$ cat src/rtl/core_pkg.sv
// Shared fetch-path types and constants for the RV32I core front end.
package core_pkg;
  localparam logic [31:0] RESET_PC_DEFAULT = 32'h0000_0000;
  localparam logic [31:0] NOP_INSN         = 32'h0000_0013;

  typedef struct packed {
    logic [31:0] pc;
    logic [31:0] insn;
  } fetch_entry_t;

  function automatic logic [31:0] pc_plus4(input logic [31:0] pc);
    return pc + 32'd4;
  endfunction
endpackage

$ cat src/rtl/fetch_fifo.sv
// DEPTH-entry prefetch queue of {pc, insn}; flush empties it in one cycle.
module fetch_fifo
  import core_pkg::*;
#(
  parameter int DEPTH = 4,
  localparam int CW = $clog2(DEPTH + 1)
) (
  input  logic          i_clk,
  input  logic          i_rst_n,
  input  logic          i_flush,
  input  logic          i_push,
  input  fetch_entry_t  i_push_data,
  input  logic          i_pop,
  output fetch_entry_t  o_head,
  output logic [CW-1:0] o_count
);
  localparam int AW = $clog2(DEPTH);

  fetch_entry_t  r_mem [DEPTH];
  logic [AW-1:0] r_wr_ptr;
  logic [AW-1:0] r_rd_ptr;
  logic [CW-1:0] r_count;
  logic          w_push_ok;
  logic          w_pop_ok;

  assign w_push_ok = i_push && !i_flush && (int'(r_count) < DEPTH);
  assign w_pop_ok  = i_pop && !i_flush && (r_count != '0);

  // Payload storage carries no reset; the head is masked while empty instead.
  always_ff @(posedge i_clk) begin
    if (w_push_ok) r_mem[r_wr_ptr] <= i_push_data;
  end

  always_ff @(posedge i_clk or negedge i_rst_n) begin
    if (!i_rst_n) begin
      r_wr_ptr <= '0;
      r_rd_ptr <= '0;
      r_count  <= '0;
    end else if (i_flush) begin
      r_wr_ptr <= '0;
      r_rd_ptr <= '0;
      r_count  <= '0;
    end else begin
      if (w_push_ok) r_wr_ptr <= r_wr_ptr + AW'(1);
      if (w_pop_ok)  r_rd_ptr <= r_rd_ptr + AW'(1);
      r_count <= r_count + CW'(w_push_ok) - CW'(w_pop_ok);
    end
  end

  assign o_head  = (r_count != '0) ? r_mem[r_rd_ptr] : '0;
  assign o_count = r_count;
endmodule

$ cat src/rtl/fetch_unit.sv
// Instruction fetch front end: credit-limited IMEM requests, prefetch queue,
// redirect flush with discard of in-flight responses.
module fetch_unit
  import core_pkg::*;
#(
  parameter int          DEPTH    = 4,
  parameter logic [31:0] RESET_PC = RESET_PC_DEFAULT
) (
  input  logic        i_clk,
  input  logic        i_reset,
  output logic        o_imem_req_vld,
  input  logic        i_imem_req_rdy,
  output logic [31:0] o_imem_addr,
  input  logic        i_imem_rsp_vld,
  input  logic [31:0] i_imem_rsp_data,
  output logic        o_insn_vld,
  input  logic        i_insn_rdy,
  output logic [31:0] o_insn,
  output logic [31:0] o_insn_pc,
  input  logic        i_redirect,
  input  logic [31:0] i_redirect_pc,
  output logic        o_misalign,
  output logic [31:0] o_pc_debug
);
  localparam int CW = $clog2(DEPTH + 1);

  logic [31:0]   r_fetch_pc;
  logic [31:0]   r_rsp_pc;
  logic [CW-1:0] r_outstanding;
  logic [CW-1:0] r_discard;
  logic [CW-1:0] w_count;
  logic [CW:0]   w_inflight;
  logic [CW-1:0] w_outst_dec;
  logic [31:0]   w_redirect_pc;
  logic          w_req_fire;
  logic          w_drop;
  logic          w_push;
  logic          w_pop;
  fetch_entry_t  w_head;
  fetch_entry_t  w_push_entry;

  // Queued plus in-flight words never exceed DEPTH, so every response has a slot.
  assign w_inflight     = {1'b0, w_count} + {1'b0, r_outstanding};
  assign o_imem_req_vld = i_reset && !i_redirect && (int'(w_inflight) < DEPTH);
  assign o_imem_addr    = r_fetch_pc;

  assign w_req_fire    = o_imem_req_vld && i_imem_req_rdy;
  assign w_drop        = i_imem_rsp_vld && (i_redirect || (r_discard != '0));
  assign w_push        = i_imem_rsp_vld && !w_drop;
  assign w_pop         = o_insn_vld && i_insn_rdy;
  assign w_outst_dec   = r_outstanding - CW'(i_imem_rsp_vld);
  assign w_redirect_pc = {i_redirect_pc[31:2], 2'b00};
  assign w_push_entry  = '{pc: r_rsp_pc, insn: i_imem_rsp_data};

  fetch_fifo #(.DEPTH(DEPTH)) u_fifo (
    .i_clk       (i_clk),
    .i_rst_n     (i_reset),
    .i_flush     (i_redirect),
    .i_push      (w_push),
    .i_push_data (w_push_entry),
    .i_pop       (w_pop),
    .o_head      (w_head),
    .o_count     (w_count)
  );

  assign o_insn_vld = (w_count != '0) && !i_redirect;
  assign o_insn     = w_head.insn;
  assign o_insn_pc  = w_head.pc;

  always_ff @(posedge i_clk or negedge i_reset) begin
    if (!i_reset) begin
      r_fetch_pc    <= RESET_PC;
      r_rsp_pc      <= RESET_PC;
      r_outstanding <= '0;
      r_discard     <= '0;
      o_misalign    <= 1'b0;
      o_pc_debug    <= '0;
    end else begin
      r_outstanding <= w_outst_dec + CW'(w_req_fire);
      o_misalign    <= i_redirect && (i_redirect_pc[1:0] != 2'b00);
      if (w_pop) o_pc_debug <= o_insn_pc;
      if (i_redirect) begin
        // Everything still in flight after this cycle belongs to the wrong path.
        r_fetch_pc <= w_redirect_pc;
        r_rsp_pc   <= w_redirect_pc;
        r_discard  <= w_outst_dec;
      end else begin
        if (w_req_fire) r_fetch_pc <= pc_plus4(r_fetch_pc);
        if (w_push)     r_rsp_pc   <= pc_plus4(r_rsp_pc);
        if (w_drop)     r_discard  <= r_discard - CW'(1);
      end
    end
  end
endmodule

$ cat config.mk
export PLATFORM = asap7
export DESIGN_NAME = fetch_unit
export DESIGN_NICKNAME = d
export VERILOG_FILES = /design/src/rtl/core_pkg.sv /design/src/rtl/fetch_fifo.sv /design/src/rtl/fetch_unit.sv
export SDC_FILE = /design/constraint.sdc
export NUM_CORES = 1
export LEC_CHECK = 0
export BUFFER_PORTS_ARGS = -buffer_cell BUFx2_ASAP7_75t_R
export CORE_MARGIN = 1
export CORE_UTILIZATION = 40
export CORNER = TC
export CTS_CLUSTER_SIZE = 8
export DETAILED_ROUTE_END_ITERATION = 10
export HOLD_SLACK_MARGIN = 10.0
export MAX_ROUTING_LAYER = M5
export PLACE_DENSITY = 0.68
export SLEW_MARGIN = 15
export SYNTH_ARGS = -nofsm -noshare
export SYNTH_HDL_FRONTEND = slang
export SYNTH_SLANG_ARGS = --single-unit
$ cat constraint.sdc
# times in ps, capacitances in fF
create_clock -name i_clk -period 450 [get_ports i_clk]
set_input_delay 45 -clock i_clk [delete_from_list [all_inputs] [get_ports i_clk]]
set_output_delay 45 -clock i_clk [all_outputs]
set_load 2 [all_outputs]
; After elaboration in Yosys (flattened, before gate mapping)
; Memories as Yosys holds them, arrays and structs flattened.
; Index checks and enable logic that the tools add are counted.
[word_totals]
latch_bits = 0
reg_bits = 110
elab_cells = 59
out_inout_bits = 131
mem_count = 1
ramBits = 256
rom_bits = 0
[classes]
add_sub_neg = 10
mux = 14
mul = 0
div = 0
shift = 0
reduce_logical = 23
eq_ne = 0
n_lt_le_gt_ge = 2
bitwise = 0
[mem_list]
columns = name, words, word_bits, rd, rd_ports_with_merged_regs, wr, line
row1 = u_fifo.r_mem, 4, 64, 1, 0, 1, fetch_fifo.sv:19  ; fetch_entry_t r_mem [DEPTH];
[op_table]
columns = operator, count
row1 = 2-to-1 mux 32 bit, 4
row2 = adder 32 x 3 -> 32 bit (second input constant), 2
row3 = 2-to-1 mux 64 bit, 1
row4 = logical AND 1 bit, 12
row5 = nonzero test 2 bit, 6
row6 = 2-to-1 mux 3 bit, 3
row7 = 2-to-1 mux 2 bit, 4
row8 = adder 3 x 1 -> 3 bit, 2
row9 = nonzero test 3 bit, 2
row10 = subtractor 3 x 1 -> 3 bit, 2
row11 = adder 2 x 1 -> 2 bit (second input constant), 2
row12 = adder 3 x 3 -> 4 bit, 1
row13 = < comparator 4 x 3 -> 1 bit (second input constant), 1
row14 = < comparator 3 bit (second input constant), 1
row15 = subtractor 3 x 1 -> 3 bit (second input constant), 1
row16 = logical NOT 1 bit, 2
row17 = 2-to-1 mux 1 bit, 2
row18 = logical OR 1 bit, 1

; Longest topological paths before layout
; Gate-level depths: netlist (run 1).
[depth]
word_depth = 10
ltp_mapped = 8
mapped_depth_nobuf = 7

; Hierarchy
; A second synthesis (run 1) with hierarchy kept.
[unflattened]
hier_cells = 1987
area_unflattened_um2 = 267.178
[modules_own_cells]
columns = module, n_inst, seq_area_each_um2, cells_each, area_each_um2
row1 = fetch_fifo, 1, 77.303, 1374, 182.498
row2 = fetch_unit, 1, 37.529, 613, 84.681

; Least setup slack after synthesis (run 1)
; Ideal clock, no wire load.
[synth_timing]
kind = flip-flop to flip-flop
start = register r_rsp_pc[5]
end = register r_rsp_pc[20]
t_required_ps = 421.5
setup_slack_ps = 127.7
arrival_ps = 293.8
stages_incl_launch_ff = 8
period_less_slack_ps = 322.3
n_path_buf = 2
path_cell_list = DFFASRHQNx1 -> BUFx6f -> OR4x1 -> OR3x1 -> BUFx3 -> OR5x1 -> XNOR2x1 -> OAI21x1
[synth_between]
elab_chain_len = 3
[synth_lines]
columns = item, line
row1 = start: declaration, fetch_unit.sv:28  ; logic [31:0] r_rsp_pc;
row2 = start signal: assignment, fetch_unit.sv:85  ; r_rsp_pc <= w_redirect_pc;
row3 = start signal: assignment, fetch_unit.sv:89  ; if (w_push) r_rsp_pc <= pc_plus4(r_rsp_pc);
row4 = adder 32 x 3 -> 32 bit, core_pkg.sv:12  ; return pc + 32'd4;
row5 = 2-to-1 mux 32 bit, fetch_unit.sv:89
row6 = 2-to-1 mux 32 bit, fetch_unit.sv:82  ; if (i_redirect) begin
; No other way between the ends. The select of a mux whose other input is x is not followed.
; A chain may end at the register's enable or synchronous reset.

; Worst setup path after layout (run 1)
[layout_timing]
start = register u_fifo.r_count[1] (netlist: u_fifo.o_count[1])
end = output o_insn_pc[2]
[layout_between]
elab_chain_len = 2
[layout_lines]
columns = item, line
row1 = start: declaration, fetch_fifo.sv:22  ; logic [CW-1:0] r_count;
row2 = start signal: assignment, fetch_fifo.sv:46  ; r_count <= r_count + CW'(w_push_ok) - CW'(w_pop_ok);
row3 = nonzero test 3 bit, fetch_fifo.sv:50  ; assign o_head = (r_count != '0) ? r_mem[r_rd_ptr] : '0;
row4 = 2-to-1 mux 64 bit, fetch_fifo.sv:50
row5 = end: declaration, fetch_unit.sv:19  ; output logic [31:0] o_insn_pc,
; No other way between the ends.

==> metrics, run 1 <==
setup_tns 0 ps; Hold Slack 14.0 ps; area share of and/or/nand/nor cells after synthesis 0.209; drc violations 0; global-route usage over all layers 0.124; Synth Flop Type DFFHQNx1; Die W 27.2 µm; global placement routability congestion 0.600; Post-Route WL 5.99 mm; P_leak 289 nW; PortBufs 194; Vias/cell 7.15; Compound-Gate Fraction of Synth Area 0.242; Post-DP HPWL 3.80 mm; Final min period 428 ps; PnR worst setup slack 22.5 ps; dpl ws 85.0 ps; Final setup viols 0; Clock Tree Root BUFx8; Iteration-0 DRC Markers 451; Post-Syn Area per Cell 0.131 µm²; Crit. End Element output pin; worst setup path startpoint u_fifo.o_count[1]; Slew Viols, Final 0; xor and xnor area share after synthesis 0.0197; vias in the first global route 17353; Net Sw Power 1.00 mW; drt first pass iters 4; Post-Syn Instances 1933; Comb power frac 0.280; fillers 3011; kind of critical path reg -> out; Syn. warnings 1; first-pass GRT wire length 9.10 mm; worst reg-to-reg setup slack 72 ps; Slew HR 0.329; remaining antenna violation count 0; share of layout cells above drive strength 1 0.436; Initial Util 0.406; TritonCTS clock tree built; sequential share of power 0.380; #FFs+latches synth 352; Layout Skew 10.9 ps; Clk pwr share 0.340; Worst-Margin Slew 215 ps; Sw Ratio 0.290; status finished clean; fin nets 2451; Die H 27.2 µm; Area Overhead vs Synth 21.3%; RSZ-0062 raised after global routing false; MaxCap Viol Count 0; area of the core 624 µm²; RR Endpoint r_rsp_pc[28]; Netlist cell types 36; worst vdd ir 3.53 mV; ANT cells 0; fraction of registers with async set/reset 0.295; Crit Path Max Fanout 63; power density over cell area 11300 nW/µm²; R2R cell count 5; Peak Freq 2.34 GHz; final core occ 0.493; Startpoint Class flip-flop; CP required 405 ps; area share of fa/ha/maj cells after synthesis 0.00236; Worst-Skew Late Latency 99 ps; H-Tree Depth 2; crit share post-route 0.950; WP data arrival 383 ps; mapped cell area 253 µm²; WL/cell 2.27 µm; register area share after synthesis 0.441; clock sinks 352; Clock transition at path regs 11 ps; largest family of logic cells by synthesized area compound AO/OA/AOI/OAI gates; Top Ports 201; min-delay worst type in -> async; largest net degree at the start of global routing 125; FF-to-FF Start r_rsp_pc[5]; Via Count 18829; row count 92; CTS max path bufs 3; die area 738 µm²; Final Hold Viols 0; gr ovfl total 0; total CTS buffers 49; cell internal pwr 2.46 mW
==> power by group through the flow <==
stage          Sequential (mW)  Combinational [mW]  Clock, mW
2_1_floorplan             1.30               0.705          0
3_3_place_gp              1.32               0.872          0
3_5_place_dp              1.33               0.881          0
4_1_cts                   1.31               0.935       1.19
5_1_grt                   1.32                1.02       1.22
6_report                  1.31               0.969       1.18
==> cells by family after synthesis <==
family                     after synthesis
AOI/OAI and AO/OA                      589
xor gates and xnor gates                31
adders and majority gates                4
buffers and inverters                  367
DFF                                    352
other                                    2
and+or+nand+nor                        588
==> area by class of cell <==
cell class | instances | area, µm² | area share
Clock buffer | 72 | 16.7 | 0.0542
Sequential cell | 352 | 112 | 0.364
Clock inverter | 3 | 0.904 | 0.00294
Tap cell | 231 | 6.74 | 0.0219
Timing Repair Buffer | 448 | 35.2 | 0.115
Inverter | 207 | 9.08 | 0.0296
Tie cell | 110 | 4.81 | 0.0157
Multi-Input combinational cell | 1212 | 122 | 0.397
==> how the worst max path moves through the flow <==
| stage | end | depth (start not counted) |
|---|---|---|
| 2_1_floorplan | r_rsp_pc[20] | 7 |
| 3_3_place_gp | r_rsp_pc[28] | 5 |
| 3_5_place_dp | r_rsp_pc[28] | 5 |
| 4_1_cts | o_insn_pc[28] | 4 |
| 5_1_grt | o_insn_pc[2] | 4 |
| 6_report | o_insn_pc[2] | 4 |
==> placed cells by master, fill, tap and decap left out, types with 4 or more instances in the layout <==
cell,netlist,layout
OR2x2,13,13
AO221x1,8,8
INVx1,207,206
BUFx6f,9,10
DFFHQNx1,248,248
BUFx3,6,25
AO21x1,190,190
TIELOx1,1,6
BUFx8,0,5
AOI21x1,62,62
NAND2x2,0,36
OA211x2,128,128
BUFx16f,0,47
AO32x1,12,12
XOR2x2,14,14
OR5x1,15,15
AND4x1,10,10
OAI21x1,15,15
XNOR2x2,16,16
NOR2x1,83,83
AND2x2,148,148
TIEHIx1,1,104
OR3x1,63,63
AND3x1,12,12
OA21x2,164,164
NAND2x1,199,163
AND5x1,5,5
OR4x1,36,36
AO22x1,4,4
AOI211x1,4,4
BUFx2,145,431
DFFASRHQNx1,104,104
==> registers in the layout (all words and copies together), names as in the netlist, 3 cells and up <==
register        flops
u_fifo.r_mem      248
r_discard           3
u_fifo.o_count      3
o_pc_debug         30
o_imem_addr        30
r_rsp_pc           30
r_outstanding       3
==> metrics by stage <==
step	instance area [µm²]	power (mW)	cells
after global placement	270	2.20	2336
final	307	3.46	2635
after global routing	307	3.56	2635
after CTS	303	3.43	2626
after detailed placement	270	2.21	2336
after floorplan	258	2.00	2041
==> timing repair <==
item                                    CTS  global route
hold buffers                            215             1
hold endpoints to repair                297             1
resized for setup                         0            43
setup buffers                             0             5
endpoints found under the setup margin    0            46
==> cell usage after synthesis, types with 3 or more instances <==
cell type	n	share of area
AND4x1	10	0.0040
XNOR2x2	16	0.010
BUFx2	145	0.042
AND2x2	148	0.051
AO22x1	4	0.0021
OR3x1	63	0.022
OR4x1	36	0.015
OR5x1	15	0.0069
BUFx6f	9	0.0052
OR2x2	13	0.0045
OAI21x1	15	0.0069
AO221x1	8	0.0046
AOI21x1	62	0.029
MAJx2	3	0.0016
NAND2x1	199	0.069
DFFHQNx1	248	0.29
XOR2x2	14	0.0089
OA211x2	128	0.059
AO32x1	12	0.0055
BUFx3	6	0.0021
AOI211x1	4	0.0028
INVx1	207	0.036
NOR2x1	83	0.029
AND5x1	5	0.0023
DFFASRHQNx1	104	0.16
AND3x1	12	0.0041
OA21x2	164	0.066
AO21x1	190	0.066
==> critical path, stage by stage (launching register included) <==
cell and delay, ps:
DFFASRHQNx1 86, NAND3x1 41, BUFx6f 44, OA21x2 44
BUFx2 22
==> metal layers <==
metal,up-vias,wire length (µm),track usage
M7,-,0,-
M4,149,632,0.0275
M3,1065,2770,0.184
M5,0,147,0.0175
M6,0,0,-
M2,10379,2440,0.237
M1,7236,-,-
(Power assumes the default switching activity.)
==> inputs of run 2 (changes only) <==
--- a/config.mk
+++ b/config.mk
@@ -7,13 +7,13 @@
 export LEC_CHECK = 0
 export BUFFER_PORTS_ARGS = -buffer_cell BUFx2_ASAP7_75t_R
 export CORE_MARGIN = 1
-export CORE_UTILIZATION = 40
+export CORE_UTILIZATION = 30
 export CORNER = TC
 export CTS_CLUSTER_SIZE = 8
 export DETAILED_ROUTE_END_ITERATION = 10
 export HOLD_SLACK_MARGIN = 10.0
 export MAX_ROUTING_LAYER = M5
-export PLACE_DENSITY = 0.68
+export PLACE_DENSITY = 0.56
 export SLEW_MARGIN = 15
 export SYNTH_ARGS = -nofsm -noshare
 export SYNTH_HDL_FRONTEND = slang
==> constraint.sdc (replaced) <==
# times in ps, capacitances in fF
create_clock -name i_clk -period 450 [get_ports i_clk]
set_input_delay 0 -clock i_clk [delete_from_list [all_inputs] [get_ports i_clk]]
set_output_delay 0 -clock i_clk [all_outputs]
set_load 2 [all_outputs]
==> metrics, run 2 (synthesized netlist as in run 1, its figures left out) <==
Via Count 19781 (+5.1%); Slew Viols, Final 0 (unchanged); total CTS buffers 49 (unchanged); Layout Skew 11.4 ps (+0.549 ps); critical path's slowest cell DFFASRHQNx1; Die W 31.1 µm (+14%); Vias/cell 6.84 (-4.2%); global-route usage over all layers 0.106 (-0.0178); status finished clean; WL/cell 2.30 µm (+1.1%); dpl ws 83.3 ps (-1.77 ps); M2 wire length 2.84 mm (+17%); Final setup viols 0 (unchanged); Max Used Layer M5; Clock Tree Root BUFx8; Worst-Margin Slew 237 ps (+22.0 ps); global placement routability congestion 0.592 (-1.4%); H-Tree Depth 2 (unchanged); R2R cell count 6 (+1); Cell Chain, Critical Path BUFx10 > BUFx24 > NAND2x1 > OA211x2 > OA21x2 > BUFx2; Largest Register u_fifo.r_mem; drt first pass iters 4 (unchanged); CP required 450 ps (+45 ps); Top Ports 201 (unchanged); post-route cell area 321 µm² (+4.5%); fillers 3989 (+32%); first-pass GRT wire length 10.0 mm (+10%); ANT cells 0 (unchanged); clock sinks 352 (unchanged); Peak Freq 2.33 GHz (-0.41%); WP data arrival 429 ps (+47 ps); largest net degree at the start of global routing 129 (+3.2%); setup_tns 0 ps (unchanged); Initial Util 0.302 (-0.104); M4 wire length 669 µm (+5.9%); gr ovfl total 0 (unchanged); Post-Route WL 6.64 mm (+11%); die area 964 µm² (+31%); Final Hold Viols 0 (unchanged); power density over cell area 10800 nW/µm² (-4.1%); MaxCap Viol Count 0 (unchanged); PortBufs 194 (unchanged); CTS max path bufs 3 (unchanged); max reg flops 248 (unchanged); Crit Path Max Fanout 70 (+11%); Startpoint Class flip-flop; crit share post-route 0.954 (+0.00393); worst vdd ir 3.69 mV (+4.7%); drc violations 0 (unchanged); Iteration-0 DRC Markers 371 (-18%); Post-DP HPWL 4.06 mm (+6.9%); P_leak 298 nW (+3.0%); TritonCTS clock tree built; share of layout cells above drive strength 1 0.469 (+0.0332); Worst-Skew Late Latency 100 ps (about the same); Clock transition at path regs 11 ps (about the same); commonest non-fill, non-tap cell in the layout BUFx2; RSZ-0062 raised after global routing false; Area Overhead vs Synth 26.8%; Slew HR 0.261 (-0.0686); Crit path largest cell delay 67 ps (-19 ps); Crit. End Element output pin; remaining antenna violation count 0 (unchanged); Die H 31.1 µm (+14%); kind of critical path reg -> out; area of the core 838 µm² (+34%); Final min period 429 ps (+1.77 ps); most frequent cells in the layout BUFx2, DFFHQNx1, INVx1; Placed Area 271 µm² (+0.35%); row count 107 (+16%); fin nets 2670 (+8.9%); PnR worst setup slack 20.7 ps (-1.77 ps); min-delay worst type in -> async; vias in the first global route 18167 (+4.7%); M3 routed wirelength 2.97 mm (+7.2%)
## run 2: layout make-up
| class | count | area, µm² | area share |
|---|---|---|---|
| multi-input combinational | 1212 | 120 | 0.373 |
| tie | 110 | 4.81 | 0.0150 |
| timing repair buffer | 667 | 50.3 | 0.157 |
| clock buffer | 71 | 16.6 | 0.0517 |
| tap | 268 | 7.81 | 0.0243 |
| inverter | 207 | 9.07 | 0.0282 |
| sequential | 352 | 112 | 0.348 |
| clock inverter | 3 | 0.904 | 0.00281 |
## run 2: metal layers
layer / up-vias / global-route usage
M1: 7674 / -
M2: 10806 / 0.204
M3: 1147 / 0.155
M4: 154 / 0.0249
M5: 0 / 0.0148
M6: 0 / -
M7: - / -
## run 2: final timing paths
path | start | to | slack (ps)
setup / recovery | u_fifo.r_rd_ptr[0] | o_insn[28] | 21
hold / removal | i_reset | o_pc_debug[22] | 14
max in group asynchronous | i_reset | o_pc_debug[10] | 369
hold reg to reg | u_fifo.r_mem[0][35] | u_fifo.r_mem[0][35] | 53
min in group i_clk | i_redirect_pc[8] | o_imem_addr[8] | 16
setup reg to reg | r_rsp_pc[5] | r_rsp_pc[28] | 51
## run 2: power breakdown
group	switching [mW]	internal (mW)	total, mW
registers	0.133	1.17	1.31
clock network	0.422	0.757	1.18
logic	0.451	0.534	0.986
total	1.01	2.46	3.47
## run 2: worst max-delay path: cells and delay by family (launching register included)
family	cells	cell delay, ps
AO/OA/AOI/OAI	2	55
buffers and inverters	3	111
AND/OR/NAND/NOR	1	34
flip-flops	1	67
## run 2: through the flow
stage	util	instances	hold slack, ps	power [mW]
floorplan	-	2041	-21.2	2.00
global placement	0.323	2374	27.3	2.21
detailed placement	0.323	2374	27.6	2.22
CTS	0.383	2887	10.2	3.49
global route	0.383	2890	10.3	3.59
finish	0.383	2890	13.9	3.47
## run 2: what timing repair did
action,CTS,global route
hold buffers,439,0
setup buffers,0,2
endpoints found under the setup margin,0,13
endpoints found under the hold margin,336,0
==> inputs of run 3 (changes only) <==
--- a/config.mk
+++ b/config.mk
@@ -7,13 +7,13 @@
 export LEC_CHECK = 0
 export BUFFER_PORTS_ARGS = -buffer_cell BUFx2_ASAP7_75t_R
 export CORE_MARGIN = 1
-export CORE_UTILIZATION = 30
+export CORE_UTILIZATION = 54
 export CORNER = TC
 export CTS_CLUSTER_SIZE = 8
 export DETAILED_ROUTE_END_ITERATION = 10
 export HOLD_SLACK_MARGIN = 10.0
 export MAX_ROUTING_LAYER = M5
-export PLACE_DENSITY = 0.56
+export PLACE_DENSITY = 0.84
 export SLEW_MARGIN = 15
 export SYNTH_ARGS = -nofsm -noshare
 export SYNTH_HDL_FRONTEND = slang
==> constraint.sdc (replaced) <==
# times in ps, capacitances in fF
create_clock -name i_clk -period 530 [get_ports i_clk]
set_input_delay 0 -clock i_clk [delete_from_list [all_inputs] [get_ports i_clk]]
set_output_delay 0 -clock i_clk [all_outputs]
set_load 2 [all_outputs]
==> metrics, run 3 (synthesized netlist as in run 1, its figures left out) <==
Final setup viols 0 (unchanged); Crit path largest cell delay 149 ps (+82 ps); ANT cells 0 (unchanged); Clock transition at path regs 11 ps (about the same); MaxCap Viol Count 0 (unchanged); Iteration-0 DRC Markers 433 (+17%); dpl cells 2260 (-4.8%); remaining antenna violation count 0 (unchanged); Post-DP HPWL 3.68 mm (-9.4%); total CTS buffers 49 (unchanged); share of layout cells above drive strength 1 0.466 (-0.00285); global-route usage over all layers 0.177 (+0.0714); Peak Freq 2.21 GHz; global routing's busiest layer M2; RSZ-0062 raised after global routing false; Final Hold Viols 0 (unchanged); post_cts resized 0; drt first pass iters 4 (unchanged); die area 560 µm² (-42%); Die H 23.7 µm (-24%); Area Overhead vs Synth 24.8%; Clock Tree Root BUFx8; total power draw 2.95 mW (-15%); status finished clean; grt M2 use 0.302 (+0.0976); Slew HR 0.179 (-0.0815); Vias/cell 7.47 (+9.2%); Crit. End Element output pin; M4 Use GR 0.0400 (+0.0152); row count 79 (-26%); PortBufs 194 (unchanged); Crit Path Max Fanout 54 (-23%); Die W 23.7 µm (-24%); crit share post-route 0.854; worst vdd ir 6.28 mV (+70%); Final min period 453 ps; global placement routability congestion 0.621 (+5.0%); Largest Register u_fifo.r_mem; vias in the first global route 19031 (+4.8%); WP data arrival 453 ps (+24 ps); gr ovfl total 0 (unchanged); clock sinks 352 (unchanged); Worst-Margin Slew 263 ps (+26.1 ps); Post-Route WL 6.46 mm (-2.8%); max reg flops 248 (unchanged); P_leak 295 nW (-1.2%); commonest non-fill, non-tap cell in the layout BUFx2; Slew Viols, Final 0 (unchanged); setup_tns 0 ps (unchanged); Cell Chain, Critical Path BUFx6f > NAND2x1 > OA211x2 > OA21x2 > BUFx2; setup bufs post-CTS 0 (unchanged); fin nets 2655 (-0.56%); TritonCTS clock tree built; CP required 530 ps (+80 ps); min-delay worst type in -> reg; critical path's slowest cell DFFASRHQNx1; drc violations 0 (unchanged); Initial Util 0.550 (+0.247); most frequent cells in the layout BUFx2, DFFHQNx1, INVx1; kind of critical path reg -> out; Layout Skew 11.1 ps (-0.352 ps); WL/cell 2.33 µm (+1.6%); H-Tree Depth 2 (unchanged); Worst-Skew Late Latency 100 ps (about the same); first-pass GRT wire length 9.95 mm (-0.80%); area of the core 461 µm² (-45%); GR Layer Usage M3 0.288 (+0.133); CTS max path bufs 3 (unchanged); power density over cell area 9340 nW/µm² (-14%); Top Ports 201 (unchanged); Startpoint Class flip-flop; Via Count 20667 (+4.5%); final cell count without fillers 2766 (-4.3%); largest net degree at the start of global routing 70 (-46%)
## run 3: power by group
part	switching [mW]	leakage, nW	internal, mW
Combinational	0.382	196	0.447
Clock	0.357	26.1	0.644
Sequential	0.126	72.7	0.997
Total	0.864	295	2.09
## run 3: worst max-delay path, delay by kind of cell, from the launching register on
kind | cells | cell delay [ps]
and+or+nand+nor | 1 | 16
AOI/OAI and AO/OA | 2 | 64
DFF | 1 | 149
buffers and inverters | 2 | 84
## run 3: routing by layer
layer	wire [µm]	vias up	part of all wire
M7	0	-	0
M6	0	0	0
M5	245	0	0.038
M4	868	259	0.13
M3	3230	1748	0.50
M2	2110	11017	0.33
M1	-	7643	-
## run 3: layout make-up
type	count	area [µm²]
Clock buffer	72	16.7
Clock inverter	3	0.904
Fill cell	1927	145
Inverter	207	9.07
Multi-Input combinational cell	1212	120
Sequential cell	352	112
Tap cell	158	4.61
Tie cell	110	4.81
Timing Repair Buffer	652	48.3
## run 3: stage by stage
step	worst slack, ps	instance area (µm²)	utilization	hold WS, ps
6_report	77.1	316	0.686	13.9
5_1_grt	78.8	316	0.686	11.4
4_1_cts	90.9	316	0.686	10.2
3_5_place_dp	147	267	0.580	22.7
3_3_place_gp	155	267	0.580	21.5
2_1_floorplan	208	258	-	-21.2
## run 3: path summary, 6_finish.rpt
check / startpoint / to / slack [ps] / cells after the start
max in group asynchronous: i_reset / o_pc_debug[30] / 438 / 7
min: i_imem_rsp_data[16] / u_fifo.r_mem[0][16] / 14 / 7
min reg2reg: u_fifo.r_mem[2][56] / u_fifo.r_mem[2][56] / 54 / 1
min in group asynchronous: i_reset / o_imem_addr[27] / 17 / 7
max reg2reg: r_rsp_pc[3] / r_rsp_pc[28] / 129 / 6
max: u_fifo.r_rd_ptr[0] / o_insn[18] / 77 / 5
## run 3: repair_timing
item                       in CTS  in global routing
hold endpoints to repair      317                  0
setup endpoints to repair       0                  0
hold buffers                  431                  0
